### src/rtl/affine_ctrl_pkg.sv
// Shared types and constants for the affine op controller: loop-nest geometry,
// index/coefficient vectors and the run-state encoding.
package affine_ctrl_pkg;

    localparam int NUM_DIMS = 4;
    localparam int W        = 16;
    localparam int CW       = 32;
    localparam int KW       = $clog2(NUM_DIMS);

    typedef logic [NUM_DIMS-1:0][W-1:0]  ctrl_vec_t;
    typedef logic [NUM_DIMS-1:0][CW-1:0] coeff_vec_t;
    typedef logic [KW-1:0]               dim_t;

    typedef enum logic [1:0] {
        IDLE = 2'd0,
        RUN  = 2'd1,
        DONE = 2'd2
    } state_t;

    // Schedule cycles spanned by one full sweep of a dim: coeff * (extent - 1).
    function automatic logic [CW-1:0] span_cycles(input logic [CW-1:0] coeff,
                                                  input logic [W-1:0]  extent);
        logic [CW-1:0] ext_m1;
        ext_m1 = CW'(extent) - CW'(1);
        return coeff * ext_m1;
    endfunction

endpackage

### src/rtl/affine_ctrl_odometer.sv
// Loop-nest odometer: holds the pending iteration indices and advances them in
// lexicographic order (dim NUM_DIMS-1 innermost) with a wrap/carry chain.
module affine_ctrl_odometer
    import affine_ctrl_pkg::*;
(
    input  logic      clk,
    input  logic      rst_i,
    input  logic      adv_i,
    input  ctrl_vec_t extent_i,
    output ctrl_vec_t idx_o,
    output dim_t      carry_dim_o,
    output logic      last_o
);

    ctrl_vec_t               idx_q, idx_d;
    logic [NUM_DIMS-1:0]     wrap;
    dim_t                    k;

    always_comb begin
        logic carry;
        carry = 1'b1;
        idx_d = idx_q;
        wrap  = '0;
        k     = '0;
        for (int i = NUM_DIMS - 1; i >= 0; i--) begin
            wrap[i] = (idx_q[i] == (extent_i[i] - W'(1)));
            if (carry) begin
                idx_d[i] = wrap[i] ? '0 : idx_q[i] + W'(1);
            end
            carry = carry & wrap[i];
        end
        // The dim that advances is the innermost one not sitting at its last value.
        for (int i = 0; i < NUM_DIMS; i++) begin
            if (!wrap[i]) begin
                k = dim_t'(i);
            end
        end
    end

    always_ff @(posedge clk) begin
        if (rst_i) begin
            idx_q <= '0;
        end else if (adv_i) begin
            idx_q <= idx_d;
        end
    end

    assign idx_o       = idx_q;
    assign carry_dim_o = k;
    assign last_o      = &wrap;

endmodule

### src/rtl/affine_op_ctrl_gen.sv
// Affine-schedule op controller: walks the loop nest and pulses en with the
// iteration indices once the cycle counter reaches each iteration's fire time.
module affine_op_ctrl_gen
    import affine_ctrl_pkg::*;
(
    input  logic          clk,
    input  logic          flush,
    input  logic          start,
    input  logic          stall,
    input  ctrl_vec_t     cfg_extent,
    input  coeff_vec_t    cfg_coeff,
    input  logic [CW-1:0] cfg_offset,
    output logic          en,
    output ctrl_vec_t     ctrl_vars,
    output logic          busy,
    output logic          done
);

    state_t        state_q, state_d;
    logic [CW-1:0] cnt_q, cnt_d;
    logic [CW-1:0] pend_q, pend_d;
    ctrl_vec_t     ext_q, ext_d;
    coeff_vec_t    step_q, step_d;
    ctrl_vec_t     vars_q, vars_d;
    logic          en_q, en_d;
    logic          last_q, last_d;

    coeff_vec_t    step_new;
    logic          zero_ext;
    logic          fire;
    ctrl_vec_t     ext_src;
    coeff_vec_t    step_cur;
    logic [CW-1:0] pend_cur;
    ctrl_vec_t     odo_idx;
    dim_t          odo_k;
    logic          odo_last;

    // Fire-time increment when dim k advances and every inner dim rewinds to 0.
    always_comb begin
        logic [CW-1:0] tail;
        tail     = '0;
        step_new = '0;
        for (int k = NUM_DIMS - 1; k >= 0; k--) begin
            step_new[k] = cfg_coeff[k] - tail;
            tail        = tail + span_cycles(cfg_coeff[k], cfg_extent[k]);
        end
    end

    always_comb begin
        zero_ext = 1'b0;
        for (int i = 0; i < NUM_DIMS; i++) begin
            if (cfg_extent[i] == '0) begin
                zero_ext = 1'b1;
            end
        end
    end

    // The first iteration may fire on the start edge, before the config is captured.
    assign ext_src  = (state_q == IDLE) ? cfg_extent : ext_q;
    assign step_cur = (state_q == IDLE) ? step_new   : step_q;
    assign pend_cur = (state_q == IDLE) ? cfg_offset : pend_q;

    affine_ctrl_odometer u_odometer (
        .clk         (clk),
        .rst_i       (flush),
        .adv_i       (fire),
        .extent_i    (ext_src),
        .idx_o       (odo_idx),
        .carry_dim_o (odo_k),
        .last_o      (odo_last)
    );

    always_comb begin
        state_d = state_q;
        cnt_d   = cnt_q;
        pend_d  = pend_q;
        ext_d   = ext_q;
        step_d  = step_q;
        vars_d  = vars_q;
        last_d  = last_q;
        en_d    = 1'b0;
        fire    = 1'b0;
        case (state_q)
            IDLE: begin
                if (start) begin
                    if (zero_ext) begin
                        state_d = DONE;
                    end else begin
                        state_d = RUN;
                        cnt_d   = '0;
                        ext_d   = cfg_extent;
                        step_d  = step_new;
                        pend_d  = cfg_offset;
                        vars_d  = '0;
                        last_d  = 1'b0;
                        fire    = !stall && (cfg_offset == '0);
                    end
                end
            end
            RUN: begin
                if (last_q) begin
                    state_d = DONE;
                end else if (!stall) begin
                    cnt_d = cnt_q + CW'(1);
                    fire  = ((cnt_q + CW'(1)) >= pend_q);
                end
            end
            DONE:    state_d = IDLE;
            default: state_d = IDLE;
        endcase
        if (fire) begin
            en_d   = 1'b1;
            vars_d = odo_idx;
            pend_d = pend_cur + step_cur[odo_k];
            last_d = odo_last;
        end
    end

    always_ff @(posedge clk) begin
        if (flush) begin
            state_q <= IDLE;
            cnt_q   <= '0;
            en_q    <= 1'b0;
            vars_q  <= '0;
            last_q  <= 1'b0;
        end else begin
            state_q <= state_d;
            cnt_q   <= cnt_d;
            en_q    <= en_d;
            vars_q  <= vars_d;
            last_q  <= last_d;
        end
    end

    always_ff @(posedge clk) begin
        ext_q  <= ext_d;
        step_q <= step_d;
        pend_q <= pend_d;
    end

    assign en        = en_q;
    assign ctrl_vars = vars_q;
    assign busy      = (state_q == RUN);
    assign done      = (state_q == DONE);

endmodule
### config.mk
export PLATFORM = asap7
export DESIGN_NAME = affine_op_ctrl_gen
export DESIGN_NICKNAME = d
export VERILOG_FILES = /design/src/rtl/affine_ctrl_pkg.sv /design/src/rtl/affine_ctrl_odometer.sv /design/src/rtl/affine_op_ctrl_gen.sv
export SDC_FILE = /design/constraint.sdc
export NUM_CORES = 2
export LEC_CHECK = 0
export BUFFER_PORTS_ARGS = -buffer_cell BUFx2_ASAP7_75t_R
export CORE_ASPECT_RATIO = 0.7
export CORE_UTILIZATION = 35
export CORNER = WC
export DETAILED_ROUTE_END_ITERATION = 12
export MAX_ROUTING_LAYER = M5
export SYNTH_ARGS = -nofsm -noshare
export SYNTH_HDL_FRONTEND = slang
export SYNTH_SLANG_ARGS = --single-unit
### constraint.sdc
# times in ps, capacitances in fF
create_clock -name clk -period 14580 [get_ports clk]
set_input_delay 2916 -clock clk [delete_from_list [all_inputs] [get_ports clk]]
set_output_delay 2916 -clock clk [all_outputs]
set_load 0.5 [all_outputs]
Word-level counts from Yosys, hierarchy flattened --
Cells that the tools add are included.
Word-level totals: register bits after elaboration 388, word-level logic and storage cells 121, input bits 228, output and inout port bits 67
Operators by class: reduce and logical (&&, ||, !) cells 19, eq/ne operators 12, multipliers 3, muxes and demuxes 43, add/subtract/negate cells 18, bitwise gates (word level) 3, $lt $le $gt $ge 2
Operator list (count):
- 2-to-1 mux 32 bit | 10
- 2-to-1 mux 64 bit | 5
- 2-to-1 mux 128 bit | 1
- adder 32 bit | 3
- multiplier 32 x 17 -> 32 bit | 3
- subtractor 32 bit | 3
- adder 16 x 1 -> 16 bit (second input constant) | 4
- binary-select mux 32 bit (select 2 bit) | 1
- equality test 16 bit | 4
- zero test 16 bit | 4
- 2-to-1 mux 16 bit | 4
- one-hot mux 32 bit (2 select lines) | 1
- subtractor 16 x 1 -> 16 bit (second input constant) | 4
- subtractor 16 x 1 -> 17 bit (second input constant) | 3
- adder 32 x 1 -> 32 bit (second input constant) | 1
- greater-or-equal comparator 32 bit | 1
- zero test 32 bit | 1
- 2-to-1 mux 1 bit | 14
- 2-to-1 mux 2 bit | 5
- inequality test 2 bit (second input constant) | 4
- AND reduction 2 bit | 4
- AND reduction 3 bit | 2
- nonzero test 2 bit | 3
- AND reduction 5 bit | 1
- 12 further kinds | 14

Longest topological paths before layout --
depth after elaboration 11, mapped depth 84, mapped depth without buffers 78

By module --
From an unflattened synthesis, not the netlist that was laid out.
Second synthesis, totals: cells, all modules 9145, area total of the unflattened synthesis 1005.772 um^2
By module, submodules not included:
- affine_op_ctrl_gen | seq. area each 94.478 um^2, area an instance 916.091 um^2, cells an instance 8405, instances 1
- affine_ctrl_odometer | seq. area each 18.662 um^2, area an instance 89.682 um^2, cells an instance 740, instances 1

Worst setup path before layout --
OpenSTA, ideal clock, no wires.
path kind input -> register, from input port cfg_extent[50] (netlist bit), to register pend_q[31], path slack 7512.8 ps, stages on the path 79, data required time 14551.4 ps, setup time 28.6 ps, arrival 7038.6 ps, buffers on the path 3, cells stage by stage OR5x1 > BUFx2 > OR3x1 > OR3x1 > OR3x1 > OR3x1 > OR3x1 > OR2x2 > BUFx2 > BUFx2 > NOR2x1 > FAx1 > INVx1 > FAx1 > INVx1 > FAx1 > INVx1 > FAx1 > [43 not listed] > XNOR2x2 > XNOR2x2 > XNOR2x2 > XNOR2x2 > XNOR2x2 > XNOR2x2 > XNOR2x2 > XNOR2x2 > XNOR2x2 > XNOR2x2 > XNOR2x2 > XNOR2x2 > XNOR2x2 > OA21x2 > AO21x1 > XNOR2x2 > OR3x1 > AO31x2
On the way: longest elaborated chain between the ends 10, elaborated cells between the ends (all ways) 25, classes of those cells add/sub (8); mul (1); eq/ne (2); mux (10); reduce/logical (4)
RTL lines:
- start, declared | line affine_op_ctrl_gen.sv:10 | input ctrl_vec_t cfg_extent,
- subtractor 16 x 1 -> 17 bit | line affine_ctrl_pkg.sv:24 | ext_m1 = CW'(extent) - CW'(1);
- multiplier 32 x 17 -> 32 bit | line affine_ctrl_pkg.sv:25 | return coeff * ext_m1;
- adder 32 bit (2 in a row) | line affine_op_ctrl_gen.sv:45 | tail = tail + span_cycles(cfg_coeff[k], cfg_extent[k]);
- subtractor 32 bit | line affine_op_ctrl_gen.sv:44 | step_new[k] = cfg_coeff[k] - tail;
- 2-to-1 mux 128 bit | line affine_op_ctrl_gen.sv:60 | assign step_cur = (state_q == IDLE) ? step_new : step_q;
- binary-select mux 32 bit (select 2 bit) | line affine_op_ctrl_gen.sv:114 | pend_d = pend_cur + step_cur[odo_k];
- 2-to-1 mux 32 bit (not written as such) | line affine_op_ctrl_gen.sv:114
- adder 32 bit | line affine_op_ctrl_gen.sv:114
- 2-to-1 mux 32 bit | line affine_op_ctrl_gen.sv:111 | if (fire) begin
- end signal, assigned | line affine_op_ctrl_gen.sv:138 | pend_q <= pend_d;
- end, declared | line affine_op_ctrl_gen.sv:21 | logic [CW-1:0] pend_q, pend_d;
Parallel ways exist; a longest one is shown, timed or not. The select of a mux whose other input is x is not followed. A chain may end at the register's enable or synchronous reset.

Worst setup path in the final report --
from input port cfg_extent[48] (netlist bit), to register pend_q[31]
The elaborated chain is that of the path after synthesis.

==> run_results.csv <==
group,metric,value,unit
synth,ys_warn_count,1,
synth,ys.flop_type,"DFFHQNx1",
clock_network,cts.sinks,388,
min_path,hold_path_depth,1,
critical_path,critPathKind,"input port to register",
critical_path,critPathCaptureType,"register",
timing,maxSlewHeadroom,0.0145,
min_path,worstHoldPathType,"register to register",
synth,yosys-top-cells-area,"FAx1 (22%), DFFHQNx1 (12%), XNOR2x2 (9.0%), INVx1 (8.9%), AND2x2 (8.6%)",
critical_path,worstPathRequired,14690,ps
critical_path,r2r_slack,11695,ps
floorplanning,ios,295,
critical_path,worstReg2RegEnd,"pend_q[29]",
finish,synthToLayoutAreaGrowth,2.25,%
global_routing,grt_pass1_vias,66191,
job,drv_cap,0,
floorplanning,initial_utilization,0.352,
route,ant_nets,0,
clock_network,tritoncts,"done",
route,num_vias,72632,
route,topRoutingLayerUsed,"M5",
route,wl_m2,10.4,mm
placement,post_dp_cell_area,989,µm²
route,routedWlPerCell,2.99,µm
finish,fin_nets,10063,
finish,nFillCells,13225,
clock_network,cts.path.max_buffers,3,
synth,avgSynthCellArea,0.111,µm²
global_routing,grt_first_pass_wirelength,40.6,mm
timing,final-hold-violation-count,0,
timing,hold_ws,77.1,ps
route,m4WireLength,4.01,mm
synth,synth_most_common_cell,"INVx1",
route,drt-total-wl,27.8,mm
finish,register_area,113,µm²
timing,skew,14.8,ps
finish,n_antenna_cell,0,
clock_network,cts_buffers,26,
synth,synth.top_cells.by_count,"INVx1 (1986), FAx1 (1052), AND2x2 (969)",
placement,dp_hpwl,23.0,mm
route,first_iter_violations,1874,
clock_network,cts_setup_buffers,0,
synth,synth_area_leader_cell,"FAx1",
floorplanning,die_w,65.3,µm
synth,synth_nets,10127,
timing,fin_ws,7119,ps
route,dr.pass1.iters,5,
placement,gp_congestion,0.694,
placement,preCtsSetupSlack,7023,ps
clock_network,clk_pin_slew,21,ps
critical_path,crit_fanout,29,
critical_path,crit_top_cell,"XNOR2x2",
timing,slew_violations,0,
clock_network,root_buffer,"BUFx16f",
placement,io_buffers,294,
floorplanning,die_area,3020,µm²
synth,synthArstFlopShare,0,
critical_path,critPathSlowestCell,"FAx1",
timing,tns,0,ps
floorplanning,die_h,46.3,µm
critical_path,startpoint_type,"input port",
route,wl_m3,12.3,mm
timing,finalSetupViolations,0,
global_routing,grt_max_degree,79,
clock_network,hold_buffers,0,
synth,yosys_register_bits,388,
synth,syn_inst,8847,
finish,drive_gt1_frac,0.320,
clock_network,clk_latency,121,ps
global_routing,grt_usage,0.141,
synth,yosysTopAreaCellShare,0.219,
timing,rsz0062_at_grt,"no",
synth,synth_area,981,µm²
critical_path,r2r_start,"state_q[1]",
floorplanning,core_region_area,2780,µm²
route,route.detailed.drc,0,
status,outcome,"completed",
min_path,holdCritStartpoint,"step_q[43]",
timing,worst_pin_slew,315,ps
synth,ys_types,39,
timing,fmax,134,MHz
critical_path,r2r_cells,51,
synth,seq_area_frac_synth,0.115,
clock_network,cts_resized,0,
timing,finalWorstPathRequiredPeriod,7462,ps
timing,period_share,0.512,
critical_path,cpPeakStageDelay,219,ps
clock_network,htreeDepth,1,
finish,finalInstanceArea,1000,µm²
critical_path,worstPathArrival,7571,ps
finish,multi_input_area,744,µm²
global_routing,grt_overflow,0,
floorplanning,placementRows,163,
min_path,min_to,"step_q[43]",
route,via_per_inst,7.82,
[worst max-delay path: cells and delay by family]
family / cells / cell delay (ps)
adder cells (fa/ha/maj): 18 / 1757
XOR/XNOR: 19 / 1016
AND/OR/NAND/NOR: 13 / 686
AO/OA/AOI/OAI: 15 / 650
buffers and inverters: 10 / 524
[sequential cells by signal, summed over array words and instances (netlist names)]
signal	flops
step_q	128
ctrl_vars	64
ext_q	64
u_odometer.idx_o	64
cnt_q	32
pend_q	32
state_q	2
en	1
last_q	1
[metal layers]
layer  vias up  global-route usage
M7           -                   -
M6           0                   -
M2       42140               0.267
M3        5403               0.199
M1       24635                   -
M4         454              0.0401
M5           0              0.0244
[worst max-delay path by stage]
stage | from | to | slack, ps | depth (start not counted)
finish | cfg_extent[48] | pend_q[31] | 7119 | 75
global route | cfg_extent[48] | pend_q[31] | 6966 | 75
CTS | cfg_extent[48] | pend_q[31] | 7140 | 75
detailed placement | cfg_extent[48] | pend_q[31] | 7023 | 75
global placement | cfg_extent[48] | pend_q[31] | 7098 | 76
floorplan | cfg_extent[50] | pend_q[31] | 7513 | 79
[cells by family (layout without fill, tap and decap cells)]
kind of cell	after synthesis	after routing	share of synthesized area
buffers and inverters	2491	2443	0.126
XOR/XNOR	751	751	0.123
AND/OR/NAND/NOR	2712	2712	0.247
adder cells (fa/ha/maj)	1160	1160	0.233
flip-flops	388	388	0.115
AO/OA/AOI/OAI	1345	1345	0.156
[placed cells by master, fill, tap and decap left out, types with 47 or more instances in the layout]
cell | synthesis | routed
OAI21x1 | 88 | 88
XOR2x2 | 201 | 201
BUFx2 | 505 | 400
NOR2x1 | 398 | 398
AO221x1 | 47 | 47
OA211x2 | 125 | 125
FAx1 | 1052 | 1052
INVx1 | 1986 | 1982
OA21x2 | 138 | 138
NAND2x1 | 621 | 621
AO22x1 | 53 | 53
DFFHQNx1 | 388 | 386
AO21x1 | 551 | 551
OAI22x1 | 61 | 61
OR3x1 | 195 | 195
AOI21x1 | 113 | 113
OR2x2 | 156 | 156
OR4x1 | 54 | 54
XNOR2x2 | 550 | 550
AND3x1 | 208 | 208
MAJx2 | 108 | 108
AND2x2 | 969 | 969
[metrics by stage]
step | std cells | utilization
2_1_floorplan | 8847 | -
3_3_place_gp | 9246 | 0.355
3_5_place_dp | 9246 | 0.355
4_1_cts | 9290 | 0.360
5_1_grt | 9290 | 0.360
6_report | 9290 | 0.360
[cell type report]
cell class / instances / area share
clock inverters: 6 / 0.00102
repair buffers: 413 / 0.0308
well taps: 491 / 0.0143
multi-input cells: 5968 / 0.742
flip-flops and latches: 388 / 0.113
clock buffers: 38 / 0.0126
inverters: 1986 / 0.0867
Power is not shown: default switching activity piles up to over one toggle a cycle in this logic, so the estimate is an artifact.
